Note: the PDK is modified. The flow below ran on IHP SG13G2 with a modified .lib file, in which the cells' delays, pin capacitances and power were randomly rescaled. The results are therefore not those of the original IHP SG13G2. The other PDK files (.lef, .gds, wire RC) are unchanged.

`config.mk`:
```
export PLATFORM = ihp-sg13g2
export DESIGN_NAME = spi_flash_fetch
export DESIGN_NICKNAME = d
export VERILOG_FILES = /design/src/rtl/spi_flash_fetch.sv
export SDC_FILE = /design/constraint.sdc
export NUM_CORES = 1
export LEC_CHECK = 0
export ABC_AREA = 0
export BUFFER_PORTS_ARGS = -buffer_cell sg13g2_buf_2
export CORE_MARGIN = 20
export CORE_UTILIZATION = 52
export DETAILED_ROUTE_END_ITERATION = 10
export LIB_FILES = /design/modified/sg13g2_stdcell_typ_1p20V_25C.lib
export PLACE_DENSITY = 0.78
export SLEW_MARGIN = 20
export SYNTH_ARGS = -nofsm -noshare
export SYNTH_HDL_FRONTEND = slang
export SYNTH_SLANG_ARGS = --single-unit
```
`constraint.sdc`:
```
create_clock -name clk -period 0.8 [get_ports clk]
set_clock_uncertainty 0.1 [all_clocks]
set_input_delay 0.04 -clock clk [delete_from_list [all_inputs] [get_ports clk]]
set_output_delay 0.04 -clock clk [all_outputs]
set_load 0.005 [all_outputs]
```
`src/rtl/spi_flash_fetch.sv`:
```
// SPI READ fetch engine: turns one word-fetch request into a mode-0 flash READ frame
// (opcode, address, 32 data bits) and returns the word little-endian.
module spi_flash_fetch #(
  parameter logic [7:0] READ_CMD = 8'h03,
  parameter int         ADDR_W   = 24
) (
  input  logic              clk,
  input  logic              rst,
  input  logic              req_valid,
  output logic              req_ready,
  input  logic [ADDR_W-1:0] req_addr,
  output logic              rsp_valid,
  input  logic              rsp_ready,
  output logic [31:0]       rsp_data,
  output logic              spi_cs_n,
  output logic              spi_sclk,
  output logic              spi_mosi,
  input  logic              spi_miso
);

  localparam int N     = 8 + ADDR_W + 32;
  localparam int CNT_W = $clog2(N);
  localparam logic [CNT_W-1:0] FIRST_DATA = CNT_W'(8 + ADDR_W);
  localparam logic [CNT_W-1:0] LAST_BIT   = CNT_W'(N - 1);

  typedef enum logic [1:0] {
    IDLE,
    SHIFT,
    DONE
  } state_t;

  state_t           state;
  logic [N-1:0]     tx_sr;
  logic [CNT_W-1:0] bit_cnt;
  logic [31:0]      rx_sr;
  logic [31:0]      rx_word;

  assign req_ready = (state == IDLE);

  // Word as received on the wire, first byte in [31:24].
  assign rx_word = {rx_sr[30:0], spi_miso};

  // NOTE: all state uses non-blocking assignments so every register sees the
  // pre-edge values of the others, regardless of statement order in the block.
  always_ff @(posedge clk) begin
    // NOTE: reset is synchronous; rst is just a high-priority branch inside the
    // clocked block and takes effect on the next edge, aborting any transaction.
    if (rst) begin
      state     <= IDLE;
      spi_cs_n  <= 1'b1;
      spi_sclk  <= 1'b0;
      spi_mosi  <= 1'b0;
      rsp_valid <= 1'b0;
      rsp_data  <= '0;
      tx_sr     <= '0;
      bit_cnt   <= '0;
      rx_sr     <= '0;
    end else begin
      case (state)
        IDLE: begin
          if (req_valid) begin
            tx_sr    <= {READ_CMD, req_addr, 32'b0};
            spi_cs_n <= 1'b0;
            spi_sclk <= 1'b0;
            spi_mosi <= READ_CMD[7];
            bit_cnt  <= '0;
            state    <= SHIFT;
          end
        end

        SHIFT: begin
          spi_sclk <= ~spi_sclk;
          // Falling SCLK: sample MISO, advance MOSI to the next frame bit.
          if (spi_sclk) begin
            tx_sr    <= tx_sr << 1;
            spi_mosi <= tx_sr[N-2];
            bit_cnt  <= bit_cnt + 1'b1;
            if (bit_cnt >= FIRST_DATA) begin
              rx_sr <= rx_word;
            end
            if (bit_cnt == LAST_BIT) begin
              spi_cs_n  <= 1'b1;
              spi_mosi  <= 1'b0;
              rsp_valid <= 1'b1;
              rsp_data  <= {rx_word[7:0], rx_word[15:8], rx_word[23:16], rx_word[31:24]};
              state     <= DONE;
            end
          end
        end

        DONE: begin
          if (rsp_ready) begin
            rsp_valid <= 1'b0;
            state     <= IDLE;
          end
        end

        default: state <= IDLE;
      endcase
    end
  end

endmodule

```
`ihp-sg13g2_excerpts/config.mk`:
```
# From ihp-sg13g2/config.mk (excerpt)
# The design's config.mk overrides what is set with ?=.
export DONT_USE_CELLS += \
sg13g2_lgcp_1 \
sg13g2_sighold \
sg13g2_slgcp_1 \
sg13g2_dfrbp_2
export MIN_ROUTING_LAYER    ?= Metal2
export MAX_ROUTING_LAYER    ?= Metal5
```
`ihp-sg13g2_excerpts/tech.lef`:
```
# From ihp-sg13g2/lef/sg13g2_tech.lef (excerpt)
LAYER Metal2
  TYPE ROUTING ;
  DIRECTION VERTICAL ;
  PITCH 0.48 ;
  WIDTH 0.20 ;
END Metal2
LAYER Metal3
  TYPE ROUTING ;
  DIRECTION HORIZONTAL ;
  PITCH 0.42 ;
  WIDTH 0.20 ;
END Metal3
LAYER Metal4
  TYPE ROUTING ;
  DIRECTION VERTICAL ;
  PITCH 0.48 ;
  WIDTH 0.20 ;
END Metal4
LAYER Metal5
  TYPE ROUTING ;
  DIRECTION HORIZONTAL ;
  PITCH 0.42 ;
  WIDTH 0.20 ;
END Metal5
# From ihp-sg13g2/lef/sg13g2_stdcell.lef (excerpt)
SITE CoreSite
  CLASS CORE ;
  SIZE 0.48 BY 3.78 ;
END CoreSite
```
`ihp-sg13g2_excerpts/setRC.tcl`:
```
# From ihp-sg13g2/setRC.tcl (excerpt)
# Resistance in kohm and capacitance in pF, per um of wire. Final timing uses extracted values instead.
set_layer_rc -layer Metal2 -resistance 2.53519E-03 -capacitance 1.69121E-04
set_layer_rc -layer Metal3 -resistance 1.54329E-03 -capacitance 1.82832E-04
set_layer_rc -layer Metal4 -resistance 6.31424E-04 -capacitance 1.66454E-04
set_layer_rc -layer Metal5 -resistance 6.84051E-04 -capacitance 8.57431E-05
set_wire_rc -signal -resistance 2.07259E-03 -capacitance 1.73072E-04
set_wire_rc -clock -resistance 2.48603E-03 -capacitance 1.44812E-04
```
`ihp-sg13g2_excerpts/modified/cells.lib`:
```
/* modified .lib (not the original values) */
/* Excerpt of the modified library that the flow read. Cells: for some kinds of gate, the type with
   the most instances after synthesis of run 1. It also covers part of the worst setup path after
   synthesis of run 1. Delay tables are given for some arcs of that path, cut to the rows and
   columns near its slews and loads. Further tables are examples, with their first few index points
   only. Other cells, attributes and tables are omitted. */
/* /design/modified/sg13g2_stdcell_typ_1p20V_25C.lib (modified) */
library (sg13g2_stdcell_typ_1p20V_25C) {
  delay_model : table_lookup;
  capacitive_load_unit (1,pf);
  leakage_power_unit : "1pW";
  time_unit : "1ns";
  voltage_unit : "1V";
  input_threshold_pct_fall : 50;
  input_threshold_pct_rise : 50;
  nom_voltage : 1.2;
  output_threshold_pct_fall : 50;
  output_threshold_pct_rise : 50;
  slew_lower_threshold_pct_fall : 20;
  slew_lower_threshold_pct_rise : 20;
  slew_upper_threshold_pct_fall : 80;
  slew_upper_threshold_pct_rise : 80;
  power_lut_template (POWER_7x7ds1) {
    variable_1 : input_transition_time;
    variable_2 : total_output_net_capacitance;
  }
  lu_table_template (TIMING_DELAY_7x7ds1) {
    variable_1 : input_net_transition;
    variable_2 : total_output_net_capacitance;
  }
  power_lut_template (passive_POWER_7x1ds1) {
    variable_1 : input_transition_time;
  }
  cell (sg13g2_a21oi_1) {
    area : 9.072;
    cell_leakage_power : 269.021;
    pin (Y) {
      direction : "output";
      function : "!((A1*A2)+B1)";
    }
    pin (A1) {
      direction : "input";
      capacitance : 0.00343587;
    }
    pin (A2) {
      direction : "input";
      capacitance : 0.00347642;
    }
    pin (B1) {
      direction : "input";
      capacitance : 0.00328125;
    }
  }
  cell (sg13g2_a21oi_2) {
    area : 14.5152;
    pin (Y) {
      direction : "output";
      function : "!((A1*A2)+B1)";
      timing () {
        related_pin : "A1";
        timing_sense : negative_unate;
        timing_type : combinational;
        cell_rise (TIMING_DELAY_7x7ds1) {
          index_1 ("0.0186, 0.0966, 0.174");
          index_2 ("0.001, 0.0468");
          values ( \
            "0.0290287, 0.121394", \
            "0.0457626, 0.143407", \
            "0.0545629, 0.161854" \
          );
        }
      }
    }
    pin (A1) {
      direction : "input";
      capacitance : 0.00662687;
    }
    pin (A2) {
      direction : "input";
      capacitance : 0.00693152;
    }
    pin (B1) {
      direction : "input";
      capacitance : 0.00642973;
    }
  }
  cell (sg13g2_and2_1) {
    area : 9.072;
    cell_leakage_power : 216.048;
    pin (X) {
      direction : "output";
      function : "(A*B)";
    }
    pin (A) {
      direction : "input";
      capacitance : 0.00223745;
    }
    pin (B) {
      direction : "input";
      capacitance : 0.00223179;
    }
  }
  cell (sg13g2_and4_1) {
    area : 14.5152;
    pin (X) {
      direction : "output";
      function : "(A*B*C*D)";
      timing () {
        related_pin : "C";
        timing_sense : positive_unate;
        timing_type : combinational;
        cell_rise (TIMING_DELAY_7x7ds1) {
          index_1 ("0.0186, 0.0966");
          index_2 ("0.001, 0.0234");
          values ( \
            "0.082763, 0.133524", \
            "0.100031, 0.150968" \
          );
        }
      }
    }
    pin (A) {
      direction : "input";
      capacitance : 0.0020854;
    }
    pin (B) {
      direction : "input";
      capacitance : 0.0021963;
    }
    pin (C) {
      direction : "input";
      capacitance : 0.00219225;
    }
    pin (D) {
      direction : "input";
      capacitance : 0.00219925;
    }
  }
  cell (sg13g2_buf_1) {
    area : 7.2576;
    cell_leakage_power : 118.039;
    pin (X) {
      direction : "output";
      function : "A";
    }
    pin (A) {
      direction : "input";
      capacitance : 0.00244446;
    }
  }
  cell (sg13g2_buf_8) {
    area : 23.5872;
    pin (X) {
      direction : "output";
      function : "A";
      timing () {
        related_pin : "A";
        timing_sense : positive_unate;
        timing_type : combinational;
        cell_rise (TIMING_DELAY_7x7ds1) {
          index_1 ("0.0186, 0.0966, 0.174");
          index_2 ("0.001, 0.1872");
          values ( \
            "0.0284939, 0.0656426", \
            "0.047776, 0.0855245", \
            "0.0603208, 0.0990706" \
          );
        }
      }
    }
    pin (A) {
      direction : "input";
      capacitance : 0.00925104;
    }
  }
  cell (sg13g2_dfrbpq_1) {
    area : 48.9888;
    cell_leakage_power : 643.25;
    pin (Q) {
      direction : "output";
      function : "IQ";
      timing () {
        related_pin : "CLK";
        timing_sense : non_unate;
        timing_type : rising_edge;
        cell_rise (TIMING_DELAY_7x7ds1) {
          index_1 ("0.0186, 0.0966, 0.174");
          index_2 ("0.001, 0.0234, 0.039");
          values ( \
            "0.117234, 0.166167, 0.198654", \
            "0.145412, 0.194776, 0.227351", \
            "0.164664, 0.213938, 0.246503" \
          );
        }
      }
    }
    pin (CLK) {
      direction : "input";
      capacitance : 0.00360058;
      internal_power () {
        rise_power (passive_POWER_7x1ds1) {
          index_1 ("0.0186, 0.0966, 0.174");
          values ( \
            "0.0079537, 0.00767556, 0.00769457" \
          );
        }
      }
    }
    pin (D) {
      direction : "input";
      capacitance : 0.00184551;
    }
    pin (RESET_B) {
      direction : "input";
      capacitance : 0.00661266;
    }
    ff (IQ,IQN) {
      clear : "RESET_B'";
      clocked_on : "CLK";
      next_state : "D";
    }
  }
  cell (sg13g2_inv_1) {
    area : 5.4432;
    cell_leakage_power : 103.955;
    pin (Y) {
      direction : "output";
      function : "!(A)";
      timing () {
        related_pin : "A";
        timing_sense : negative_unate;
        timing_type : combinational;
        cell_rise (TIMING_DELAY_7x7ds1) {
          index_1 ("0.0186, 0.0966");
          index_2 ("0.001, 0.0234, 0.039");
          values ( \
            "0.0123388, 0.0509381, 0.0768822", \
            "0.0239, 0.0764274, 0.103405" \
          );
        }
      }
    }
    pin (A) {
      direction : "input";
      capacitance : 0.0030395;
    }
  }
  cell (sg13g2_mux2_1) {
    area : 18.144;
    cell_leakage_power : 445.874;
    pin (X) {
      direction : "output";
      function : "(!S*A0)+(S*A1)";
      timing () {
        related_pin : "A0";
        timing_sense : positive_unate;
        timing_type : combinational;
        cell_rise (TIMING_DELAY_7x7ds1) {
          index_1 ("0.0186, 0.0966");
          index_2 ("0.001, 0.0234");
          values ( \
            "0.0466575, 0.0883638", \
            "0.0676308, 0.109534" \
          );
        }
      }
      internal_power () {
        related_pin : "S";
        rise_power (POWER_7x7ds1) {
          index_1 ("0.0186, 0.0966");
          index_2 ("0.001, 0.0234, 0.039");
          values ( \
            "0.00471992, 0.00491783, 0.00493213", \
            "0.00467242, 0.0048603, 0.00489067" \
          );
        }
      }
    }
    pin (A0) {
      direction : "input";
      capacitance : 0.00258591;
    }
    pin (A1) {
      direction : "input";
      capacitance : 0.00268269;
    }
    pin (S) {
      direction : "input";
      capacitance : 0.00469679;
    }
  }
  cell (sg13g2_nand2_1) {
    area : 7.2576;
    cell_leakage_power : 91.8075;
    pin (Y) {
      direction : "output";
      function : "!(A*B)";
      internal_power () {
        related_pin : "B";
        rise_power (POWER_7x7ds1) {
          index_1 ("0.0186, 0.0966");
          index_2 ("0.001, 0.0234, 0.039");
          values ( \
            "0.0012468, 0.0013411, 0.00132532", \
            "0.00114929, 0.00125409, 0.00125741" \
          );
        }
      }
    }
    pin (A) {
      direction : "input";
      capacitance : 0.00320338;
    }
    pin (B) {
      direction : "input";
      capacitance : 0.00330571;
    }
  }
  cell (sg13g2_nand2_2) {
    area : 10.8864;
    pin (Y) {
      direction : "output";
      function : "!(A*B)";
      timing () {
        related_pin : "B";
        timing_sense : negative_unate;
        timing_type : combinational;
        cell_fall (TIMING_DELAY_7x7ds1) {
          index_1 ("0.0186, 0.0966");
          index_2 ("0.001, 0.0468");
          values ( \
            "0.0177761, 0.070588", \
            "0.0303984, 0.0901811" \
          );
        }
      }
    }
    pin (A) {
      direction : "input";
      capacitance : 0.0062067;
    }
    pin (B) {
      direction : "input";
      capacitance : 0.00634157;
    }
  }
  cell (sg13g2_nor2_1) {
    area : 7.2576;
    cell_leakage_power : 116.922;
    pin (Y) {
      direction : "output";
      function : "!(A+B)";
      timing () {
        related_pin : "A";
        timing_sense : negative_unate;
        timing_type : combinational;
        cell_rise (TIMING_DELAY_7x7ds1) {
          index_1 ("0.0186, 0.0966, 0.174");
          index_2 ("0.001, 0.0234, 0.039");
          values ( \
            "0.0239103, 0.0985627, 0.149737", \
            "0.037398, 0.116303, 0.167649", \
            "0.0447268, 0.131782, 0.183783" \
          );
        }
      }
    }
    pin (A) {
      direction : "input";
      capacitance : 0.0035576;
    }
    pin (B) {
      direction : "input";
      capacitance : 0.0034153;
    }
  }
  cell (sg13g2_o21ai_1) {
    area : 9.072;
    cell_leakage_power : 136.771;
    pin (Y) {
      direction : "output";
      function : "!((A1+A2)*B1)";
      timing () {
        related_pin : "A1";
        timing_sense : negative_unate;
        timing_type : combinational;
        cell_rise (TIMING_DELAY_7x7ds1) {
          index_1 ("0.0186, 0.0966, 0.174");
          index_2 ("0.001, 0.0234, 0.039");
          values ( \
            "0.051468, 0.172193, 0.254858", \
            "0.0734182, 0.197145, 0.280027", \
            "0.0876907, 0.218499, 0.301685" \
          );
        }
      }
    }
    pin (A1) {
      direction : "input";
      capacitance : 0.00323669;
    }
    pin (A2) {
      direction : "input";
      capacitance : 0.00320698;
    }
    pin (B1) {
      direction : "input";
      capacitance : 0.00308124;
    }
  }
  cell (sg13g2_or2_1) {
    area : 9.072;
    cell_leakage_power : 238.982;
    pin (X) {
      direction : "output";
      function : "(A+B)";
      timing () {
        related_pin : "A";
        timing_sense : positive_unate;
        timing_type : combinational;
        cell_rise (TIMING_DELAY_7x7ds1) {
          index_1 ("0.0186, 0.0966, 0.174");
          index_2 ("0.001, 0.0234");
          values ( \
            "0.0450934, 0.0978728", \
            "0.0748243, 0.128022", \
            "0.0939976, 0.147891" \
          );
        }
      }
    }
    pin (A) {
      direction : "input";
      capacitance : 0.00212313;
    }
    pin (B) {
      direction : "input";
      capacitance : 0.00197552;
    }
  }
  cell (sg13g2_tiehi) {
    area : 7.2576;
    cell_leakage_power : 126.003;
    pin (L_HI) {
      direction : "output";
      function : "1";
    }
  }
  cell (sg13g2_xor2_1) {
    area : 14.5152;
    cell_leakage_power : 304.948;
    pin (X) {
      direction : "output";
      function : "(A^B)";
      timing () {
        related_pin : "A";
        timing_sense : non_unate;
        timing_type : combinational;
        cell_rise (TIMING_DELAY_7x7ds1) {
          index_1 ("0.0186, 0.0966");
          index_2 ("0.001, 0.0234, 0.039");
          values ( \
            "0.038172, 0.123934, 0.182671", \
            "0.0567707, 0.145449, 0.204378" \
          );
        }
      }
    }
    pin (A) {
      direction : "input";
      capacitance : 0.00586018;
    }
    pin (B) {
      direction : "input";
      capacitance : 0.00523832;
    }
  }
}
```
The following results are with the modified .lib, not the original.
# Use of the excerpt's cells after synthesis of run 1
[synth_cell_usage] cell="dfrbpq_1" n=106 area_um2=5192.8
[synth_cell_usage] cell="nand2_1" n=73 area_um2=529.8
[synth_cell_usage] cell="nor2_1" n=59 area_um2=428.2
[synth_cell_usage] cell="a21oi_1" n=40 area_um2=362.9
[synth_cell_usage] cell="a21oi_2" n=28 area_um2=406.4
[synth_cell_usage] cell="nand2_2" n=28 area_um2=304.8
[synth_cell_usage] cell="mux2_1" n=24 area_um2=435.5
[synth_cell_usage] cell="buf_1" n=20 area_um2=145.2
[synth_cell_usage] cell="inv_1" n=7 area_um2=38.1
[synth_cell_usage] cell="xor2_1" n=5 area_um2=72.6
[synth_cell_usage] cell="and2_1" n=4 area_um2=36.3
[synth_cell_usage] cell="o21ai_1" n=3 area_um2=27.2
[synth_cell_usage] cell="buf_8" n=2 area_um2=47.2
[synth_cell_usage] cell="and4_1" n=2 area_um2=29.0
[synth_cell_usage] cell="or2_1" n=1 area_um2=9.1
[synth_cell_usage] cell="tiehi" n=1 area_um2=7.3
[synth_cell_usage] cell="types not in the excerpt (13)" n=93 area_um2=1035.8
[synth_cell_usage] cell="total" n=496 area_um2=9108.1

# Worst setup path after synthesis of run 1, arc by arc
# Ideal clock, no wire load.
[synth_path_start] path_type="register to register" launch_clk_at_ns=0.0000
[synth_path_arcs] cell="dfrbpq_1" pins="CLK to Q" edge_in_out="rise to rise" input_slew_ns=0.0000 load_pF=0.0114 arc_delay_ns=0.1332 t_out_ns=0.1332
[synth_path_arcs] cell="and4_1" pins="C to X" edge_in_out="rise to rise" input_slew_ns=0.0428 load_pF=0.0124 arc_delay_ns=0.1140 t_out_ns=0.2472
[synth_path_arcs] cell="and4_1" pins="C to X" edge_in_out="rise to rise" input_slew_ns=0.0457 load_pF=0.0094 arc_delay_ns=0.1078 t_out_ns=0.3550
[synth_path_arcs] cell="buf_8" pins="A to X" edge_in_out="rise to rise" input_slew_ns=0.0389 load_pF=0.0365 arc_delay_ns=0.0406 t_out_ns=0.3956
[synth_path_arcs] cell="buf_16" pins="A to X" edge_in_out="rise to rise" input_slew_ns=0.0165 load_pF=0.0738 arc_delay_ns=0.0354 t_out_ns=0.4310
[synth_path_arcs] cell="buf_16" pins="A to X" edge_in_out="rise to rise" input_slew_ns=0.0164 load_pF=0.0661 arc_delay_ns=0.0346 t_out_ns=0.4656
[synth_path_arcs] cell="nand2_2" pins="B to Y" edge_in_out="rise to fall" input_slew_ns=0.0154 load_pF=0.0067 arc_delay_ns=0.0238 t_out_ns=0.4893
[synth_path_arcs] cell="a21oi_2" pins="A1 to Y" edge_in_out="fall to rise" input_slew_ns=0.0199 load_pF=0.0018 arc_delay_ns=0.0310 t_out_ns=0.5203
[synth_capture] arrival_ns=0.5203 required_ns=0.6102 path_slack_ns=0.0898

The following results are with the modified .lib, not the original.
==> results of run 1 <==
-- power by group --
group	total (mW)	internal (mW)	switching (mW)
logic	0.557	0.201	0.356
clock network	2.66	1.22	1.44
registers	5.34	5.30	0.0460
total	8.56	6.72	1.84
-- flip-flops by register name, summed over array words and instances (netlist names) --
register	flops
tx_sr	31
spi_sclk	1
state	2
spi_cs_n	1
rsp_data	32
rx_sr	31
bit_cnt	6
spi_mosi	1
rsp_valid	1
-- synthesized netlist by cell type --
library cell and instances:
nor3_1 24, nor2b_2 1, buf_8 2, nand2_2 28
buf_1 20, nor2b_1 2, a21oi_2 28, buf_16 4
o21ai_1 3, nand4_1 2, and2_1 4, and3_1 1
buf_2 9, nand3_1 6, xor2_1 5, mux2_1 24
and4_1 2, buf_4 2, nor2_1 59, a22oi_1 5
a21oi_1 40, dfrbpq_1 106, nand2b_1 34, or2_1 1
xnor2_1 1, tiehi 1, a221oi_1 2, inv_1 7
nand2_1 73
-- timing repair --
item,in CTS,in global routing
setup endpoints to repair,0,38
endpoints found under the hold margin,44,0
hold buffers,29,0
gates resized for setup,0,12
-- metrics by stage --
step / cells / hold slack, ps / instance area (um2) / setup slack (ps)
after floorplan: 601 / 4.339 / 9870 / 89.85
after global placement: 687 / 42.82 / 10500 / 50.41
after detailed placement: 687 / 49.92 / 10500 / 22.66
after CTS: 739 / 60.46 / 11450 / 19.70
after global routing: 739 / 56.93 / 11480 / 2.702
final: 739 / 68.62 / 11480 / 35.86
-- per-layer routing --
layer,part of all wire [%],GRT usage (%)
Metal2,58,19.10
Metal5,0,0
Metal4,1.4,0
Metal3,41,10.64
-- final timing paths --
path | end | startpoint | slack [ps]
worst max-delay path | rsp_data[11] | bit_cnt[2] | 40
worst max register to register | rsp_data[11] | bit_cnt[2] | 40
worst min-delay path | rsp_data[24] | spi_miso | 70
worst min register to register | tx_sr[32] | tx_sr[32] | 100
-- critical path, cell delays in order (launching register included) --
cell and delay, ps:
dfrbpq_2 140, and4_1 100, and4_2 120, buf_2 60, buf_2 60, nand2b_1 50
a21oi_2 30
-- kinds of logic (layout without fill, tap and decap cells) --
family	count (synthesis)	in the layout	share of synthesized area [%]
AO/OA/AOI/OAI	78	78	9.659
XOR/XNOR	6	6	0.9562
buffers and inverters	44	182	5.737
flip-flops	106	106	57.01
multiplexers	24	24	4.781
other	1	106	0.07968
AND/OR/NAND/NOR	237	237	21.77
-- final cells by class --
| cell class | count | area share (%) |
|---|---|---|
| Clock buffer | 23 | 4.173 |
| Inverter | 7 | 0.3319 |
| Multi-Input combinational cell | 345 | 29.52 |
| Sequential cell | 106 | 45.30 |
| Tie cell | 106 | 6.701 |
| Timing Repair Buffer | 152 | 13.97 |
-- layout by cell type (no fill, tap or decap), drive strengths merged --
| master | count |
|---|---|
| dfrbpq | 106 |
| nor3 | 24 |
| nand2 | 101 |
| and2 | 4 |
| nand4 | 2 |
| nand2b | 34 |
| or2 | 1 |
| dlygate4sd3 | 29 |
| inv | 7 |
| and3 | 1 |
| tiehi | 106 |
| a22oi | 5 |
| a221oi | 2 |
| buf | 146 |
| and4 | 2 |
| nor2 | 59 |
| o21ai | 3 |
| xor2 | 5 |
| a21oi | 68 |
| nand3 | 6 |
| mux2 | 24 |
| xnor2 | 1 |
| nor2b | 3 |
==> results.toml, run 1 <==
[placed_design]
hpwl_mm = 11.83
port_buffers = 65
gp_congestion = 0.4970

[pwr]
power_density_mw_per_mm2 = 745.8
ir_drop_mv = 17.83
total_power_mw = 8.562
power_leakage_nw = 777.6

[finish]
multi_input_area_mm2 = 0.003389
num-fill-cells = 807
syn2layout_area_growth_pct = 26.04
regArea_mm2 = 0.005200
antenna_cells = 0
final_util_pct = 67.67
drive_gt1_share_pct = 23.55
layout.nets = 764

[drt]
dr_wl_metal3_mm = 6.290
via_per_inst = 5.141
wl_metal4_um = 213
route.vias.total = 3799
wire_per_inst_um = 20.75
wirelength_mm = 15.33
drc_errors = 0
ant_nets = 0
wl_metal2_mm = 8.828
drt_iter0_markers = 162
firstDrtPassIters = 4

[timing]
setup_viol = 0
rsz0062_at_grt = "false"
relSlewSlack_pct = 94.02
final_hold_viol_count = 0
tightestPinTransition_ps = 150.0
fmax_ghz = 1.309
fin_crit_ps = 764.1
tns_ps = 0
fanout_violations = 1
finalMaxSlewViolations = 0
fin_crit_sh_pct = 95.52

[synthesis]
syn_area_per_cell_um2 = 18.36
synth_cell_types = 29
synth_top_area_cell = "dfrbpq_1"
ys_seq_elements = 106
synthTopCellsByArea = "dfrbpq_1 57%, nand2_1 5.8%, mux2_1 4.8%"
syn_inst = 496
ys_seq_area_share_pct = 57.01
yosysWarnings = 1
netlist_area_mm2 = 0.009108
synth_top_area_share_pct = 57.01

[cts]
clk_latency_ps = 170
clockBufferDepth = 2
cts_tree = "done"
cts_buffers = 17
path_clk_slew_ps = 20
htree_levels = 4
clockRootBuffer = "buf_4"
postCtsSetupBuffers = 0
clkSinkCount = 106

[setup_path]
crit_path_start_kind = "flop"
path_max_fanout = 8
cp.arrival_ps = 740
ff2ff_path_depth = 6
path_class = "flop to flop"
endpoint_kind = "flop"
required_ps = 780

[grt]
grt_pass1_wl_mm = 24.44
antenna_found_initial = 0
grt_start_max_net_pins = 17
first_global_vias = 4014
grt_overflow = 0
grt_util_all_layers_pct = 7.189

[floorplanning]
core_mm2 = 0.01696
ios = 66
start_util_pct = 53.69
row_count = 34
taps = 0
dieWidth_um = 172.3
die-area_mm2 = 0.02970
die_h_um = 172.3

[min_path]
hp-class = "input pin to flop"
min_path_cells = 4

[run]
drv_cap = 0

[outcome]
violations = "fanout limit"
status = "complete, but fails checks"
No activity file was read; power rests on OpenSTA's default activity.
==> run 2: changes to the inputs <==
--- a/config.mk
+++ b/config.mk
@@ -7,7 +7,7 @@
 export LEC_CHECK = 0
 export ABC_AREA = 0
 export BUFFER_PORTS_ARGS = -buffer_cell sg13g2_buf_2
-export CORE_MARGIN = 20
+export CORE_MARGIN = 18
 export CORE_UTILIZATION = 52
 export DETAILED_ROUTE_END_ITERATION = 10
 export LIB_FILES = /design/modified/sg13g2_stdcell_typ_1p20V_25C.lib
The following results are with the modified .lib, not the original.
==> run 2 against run 1 <==
  * The flow still finishes with violations (fanout limit)
  * Via count is 1.5% higher
  * Largest cell class unchanged
  * Critical endpoint is now tx_sr[32]
  * Critical path depth is the same
  * Clock-buffer cell count did not move
  * First-iteration DRC count grew 16%
  * Clock power about the same
  * Register-to-register slack about the same
  * Fmax decreased by 1.5%
  * Sequential share of layout area is 0.30 points lower
  * Critical path type unchanged
==> results.toml, run 2 (synthesized netlist as in run 1, its figures left out) <==
[timing]
finalMaxSlewViolations = 0
fanout_violations = 1
setup_ws_ps = 24.01
tns_ps = 0
relSlewSlack_pct = 95.46
fin_crit_sh_pct = 97.00
fmax_ghz = 1.289
tightestPinTransition_ps = 113.7
setup_viol = 0
rsz0062_at_grt = "true"
fin_crit_ps = 776.0
final_hold_viol_count = 0

[floorplanning]
ios = 66
start_util_pct = 53.69
core_mm2 = 0.01696
taps = 0
die_h_um = 168.3
row_count = 34
dieWidth_um = 168.3
die-area_mm2 = 0.02834

[cts]
cts_tree = "done"
clockRootBuffer = "buf_4"
htree_levels = 4
clockBufferDepth = 2
path_clk_slew_ps = 20
cts_buffers = 17
postCtsSetupBuffers = 0
clk_latency_ps = 170
clkSinkCount = 106

[min_path]
hp-class = "input pin to flop"

[drt]
drc_errors = 0
drt_iter0_markers = 188
wirelength_mm = 15.48
firstDrtPassIters = 4
wire_per_inst_um = 20.78
ant_nets = 0
route.vias.total = 3856
via_per_inst = 5.176

[grt]
first_global_vias = 3962
antenna_found_initial = 0
grt_start_max_net_pins = 17
grt_overflow = 0
grt_util_all_layers_pct = 7.604
grt_pass1_wl_mm = 25.14

[pwr]
clockPowerShare_pct = 31.2
p_int_mw = 6.724
seq_power_share_pct = 62.2
power_density_mw_per_mm2 = 743.2
swShare_pct = 21.67
power.switching_mw = 1.861
total_power_mw = 8.586
ir_drop_mv = 20.94
power_leakage_nw = 770.0
pwr-share-comb_pct = 6.6

[setup_path]
endpoint_kind = "flop"
crit_path_start_kind = "flop"
required_ps = 780
path_buf_inv = 2
crit_family = "buffers and inverters"
path_class = "flop to flop"
cp_cell_sequence = "mux2_2 -> nand2_2 -> buf_8 -> nand2_1 -> a21oi_2 -> dlygate4sd3_1"
path_max_fanout = 7
cp_slowest_cell = "dlygate4sd3_1"
cpPeakStageDelay_ps = 190
cp.arrival_ps = 760

[run]
drv_cap = 0

[placed_design]
gp_congestion = 0.4740
hpwl_mm = 11.76
port_buffers = 65
pre_cts_slack_ps = 9.383

[outcome]
violations = "fanout limit"
status = "complete, but fails checks"

[finish]
syn2layout_area_growth_pct = 26.83
antenna_cells = 0
largest_reg_flops = 32
final_common_cell = "tiehi"
layout_common_cells = "106 x tiehi, 103 x dfrbpq_1, 81 x buf_2, 72 x nand2_1, 58 x nor2_1"
top_register = "rsp_data"
top_regs = "rsp_data: 32 flops, rx_sr: 31 flops, tx_sr: 31 flops"
final_util_pct = 68.10
drive_gt1_share_pct = 24.03
layout.nets = 770
[run 2: timing repair]
action | CTS | global route
hold buffers | 29 | 0
resized for setup | 0 | 11
endpoints found under the setup margin | 0 | 30
hold endpoints to repair | 44 | 0
[run 2: power by group through the flow]
stage          Sequential (mW)  Combinational [mW]  Clock (mW)
5_1_grt                   5.35               0.636        2.93
6_report                  5.34               0.564        2.68
2_1_floorplan             5.36               0.322           0
3_3_place_gp              5.36               0.466           0
4_1_cts                   5.34               0.546        2.75
3_5_place_dp              5.37               0.480           0
[run 2: metrics by stage]
stage | hold slack [ps] | instance area (um2) | instances
final | 63.82 | 11550 | 745
after global placement | 44.81 | 10570 | 693
after floorplan | 4.339 | 9870 | 601
after global routing | 50.83 | 11550 | 745
after CTS | 49.84 | 11520 | 745
after detailed placement | 46.84 | 10570 | 693
[run 2: worst reg2reg max path: stages (launching register included)]
cell,delay [ps]
dfrbpq_2,150
mux2_2,120
nand2_2,30
buf_8,40
nand2_1,30
a21oi_2,40
dlygate4sd3_1,190
[run 2: metal layers]
metal   track usage, %  up-vias  routed length (um)
Metal1               -     2101                   -
Metal2           20.70     1715                8942
Metal3           10.88       40                6332
Metal4         0.03221        0                 202
Metal5               0        -                   0
[run 2: worst paths after layout]
path,startpoint,end,slack (ps),depth (start not counted)
hold / removal,rst,tx_sr[46],60,3
hold reg to reg,rsp_data[15],rsp_data[15],110,2
setup reg to reg,state[0],tx_sr[32],20,6
setup / recovery,state[0],tx_sr[32],20,6
[run 2: cell type report]
cell class / instances / area [um2]
Timing Repair Buffer: 158 / 1666
Tie cell: 106 / 769.3
Fill cell: 799 / 5412
Sequential cell: 106 / 5198
Inverter: 7 / 38.10
Multi-Input combinational cell: 345 / 3402
Clock buffer: 23 / 479.0
==> run 3: changes to the inputs <==
--- a/config.mk
+++ b/config.mk
@@ -11,7 +11,7 @@
 export CORE_UTILIZATION = 52
 export DETAILED_ROUTE_END_ITERATION = 10
 export LIB_FILES = /design/modified/sg13g2_stdcell_typ_1p20V_25C.lib
-export PLACE_DENSITY = 0.78
+export PLACE_DENSITY = 0.88
 export SLEW_MARGIN = 20
 export SYNTH_ARGS = -nofsm -noshare
 export SYNTH_HDL_FRONTEND = slang
The following results are with the modified .lib, not the original.
==> run 3 against run 2 <==
  * The flow still finishes with violations (fanout limit)
  * Clock-buffer cell count did not move
  * Die area did not move
  * First-iteration DRC count fell by 2.1%
  * Sequential cell count did not move
  * Design area fell by 1.1%
  * Combinational power fell by 2%
  * Global-route usage rose by 0.33 points
  * Register-to-register slack barely moved
  * Via count fell by 0.52%
  * Total power fell by 0.16%
  * Cell count fell by 0.81%
  * Largest power group unchanged
  * Highest routed layer unchanged
==> results.toml, run 3 (synthesized netlist as in run 1, its figures left out) <==
[drt]
drc_errors = 0
firstDrtPassIters = 4
route.vias.total = 3836
wirelength_mm = 16.06
dr_wl_metal3_mm = 6.167
ant_nets = 0
via_per_inst = 5.191
wl_metal4_um = 314
wl_metal2_mm = 9.582
wire_per_inst_um = 21.74
drt_iter0_markers = 184

[setup_path]
endpoint = "rsp_data[20]"
crit_path_start_kind = "flop"
cp.arrival_ps = 750
r2r-start = "bit_cnt[2]"
r2r_setup_slack_ps = 30
path_common_cell = "buf_2"
path_max_fanout = 8
required_ps = 780
cp_slowest_cell = "dfrbpq_1"
cp_cell_sequence = "and4_1 -> and4_2 -> buf_2 -> buf_2 -> nand2b_1 -> a21oi_1"
cp-startpoint = "bit_cnt[2]"
r2r-end = "rsp_data[20]"
path_class = "flop to flop"
endpoint_kind = "flop"
ff2ff_path_depth = 6
cpPeakStageDelay_ps = 150

[timing]
final_hold_viol_count = 0
finalMaxSlewViolations = 0
tightestPinTransition_ps = 128.0
fanout_violations = 1
fin_crit_ps = 768.1
holdWs_ps = 69.40
setup_viol = 0
fmax_ghz = 1.302
rsz0062_at_grt = "false"
relSlewSlack_pct = 94.90
tns_ps = 0
fin_crit_sh_pct = 96.01

[floorplanning]
core_mm2 = 0.01696
ios = 66
start_util_pct = 53.69
die_h_um = 168.3
row_count = 34
taps = 0
dieWidth_um = 168.3
die-area_mm2 = 0.02834

[run]
drv_cap = 0

[cts]
cts_tree = "done"
htree_levels = 4
clockRootBuffer = "buf_4"
path_clk_slew_ps = 20
clk_latency_ps = 170
clockBufferDepth = 2
clkSinkCount = 106
cts_buffers = 17

[grt]
first_global_vias = 3971
grt_pass1_wl_mm = 25.87
antenna_found_initial = 0
grt_start_max_net_pins = 17
grt_util_all_layers_pct = 7.937
grt_overflow = 0

[finish]
fin_area_mm2 = 0.01142
drive_gt1_share_pct = 23.27
top_register = "rsp_data"
largest_reg_flops = 32
syn2layout_area_growth_pct = 25.40
antenna_cells = 0
layout_common_cells = "106 x dfrbpq_1, 106 x tiehi, 85 x buf_2, 72 x nand2_1, 59 x nor2_1"
layout.nets = 764
top_regs = "rsp_data: 32 flops, rx_sr: 31 flops, tx_sr: 31 flops"

[placed_design]
port_buffers = 65
hpwl_mm = 11.95
placed_cell_area_mm2 = 0.01044
gp_congestion = 0.4784

[min_path]
hp-class = "input pin to flop"

[pwr]
power_leakage_nw = 791.4
power_density_mw_per_mm2 = 750.6
total_power_mw = 8.573
ir_drop_mv = 8.250

[outcome]
status = "complete, but fails checks"
violations = "fanout limit"
## run 3: cell count changes in the layout (fill, tap and decap cells not counted), moves of 3 or more
cell / change
buf_1: -3
buf_2: +4
buf_4: -3
buf_8: -4
dfrbpq_1: +3
dfrbpq_2: -3
## run 3: critical path: cells and delay by family, from the launching register on
kind | cells | cell delay (ps)
AOI/OAI and AO/OA | 1 | 40
and+or+nand+nor | 3 | 260
DFF | 1 | 150
buffers and inverters | 2 | 120
## run 3: cell type report
cell class | count | area, um2
Timing Repair Buffer | 152 | 1542
Clock buffer | 23 | 479.0
Inverter | 7 | 38.10
Multi-Input combinational cell | 345 | 3400
Fill cell | 786 | 5543
Tie cell | 106 | 769.3
Sequential cell | 106 | 5193
## run 3: worst min path at each step
stage,startpoint,end,cells past startpoint
2_1_floorplan,spi_miso,rsp_data[24],2
3_3_place_gp,spi_miso,rsp_data[24],3
3_5_place_dp,spi_miso,rsp_data[24],3
4_1_cts,spi_miso,rsp_data[24],4
5_1_grt,rst,state[1],3
6_report,rst,state[1],3
## run 3: per-layer routing
layer | part of all wire [%] | up-vias | global-route usage [%]
Metal5 | 0 | - | 0
Metal3 | 38 | 60 | 10.95
Metal2 | 60 | 1686 | 22.15
Metal4 | 2.0 | 0 | 0.03221
Metal1 | - | 2090 | -
## run 3: through the flow
step                cells  setup slack, ps  util, %
floorplan             601            89.85        -
global placement      687            45.47    61.52
detailed placement    687            27.21    61.52
CTS                   739            24.26    67.13
global route          739            1.047    67.33
finish                739            31.93    67.33
## run 3: repair_timing
item,4_1_cts,5_1_grt
hold buffers,29,0
endpoints found under the hold margin,42,0
setup buffers,0,0
resized for setup,0,10
setup endpoints to repair,0,16
## run 3: power by group
group | internal (mW) | switching (mW) | total (mW)
logic | 0.185 | 0.368 | 0.553
registers | 5.30 | 0.0464 | 5.34
clock network | 1.22 | 1.45 | 2.68
total | 6.70 | 1.87 | 8.57
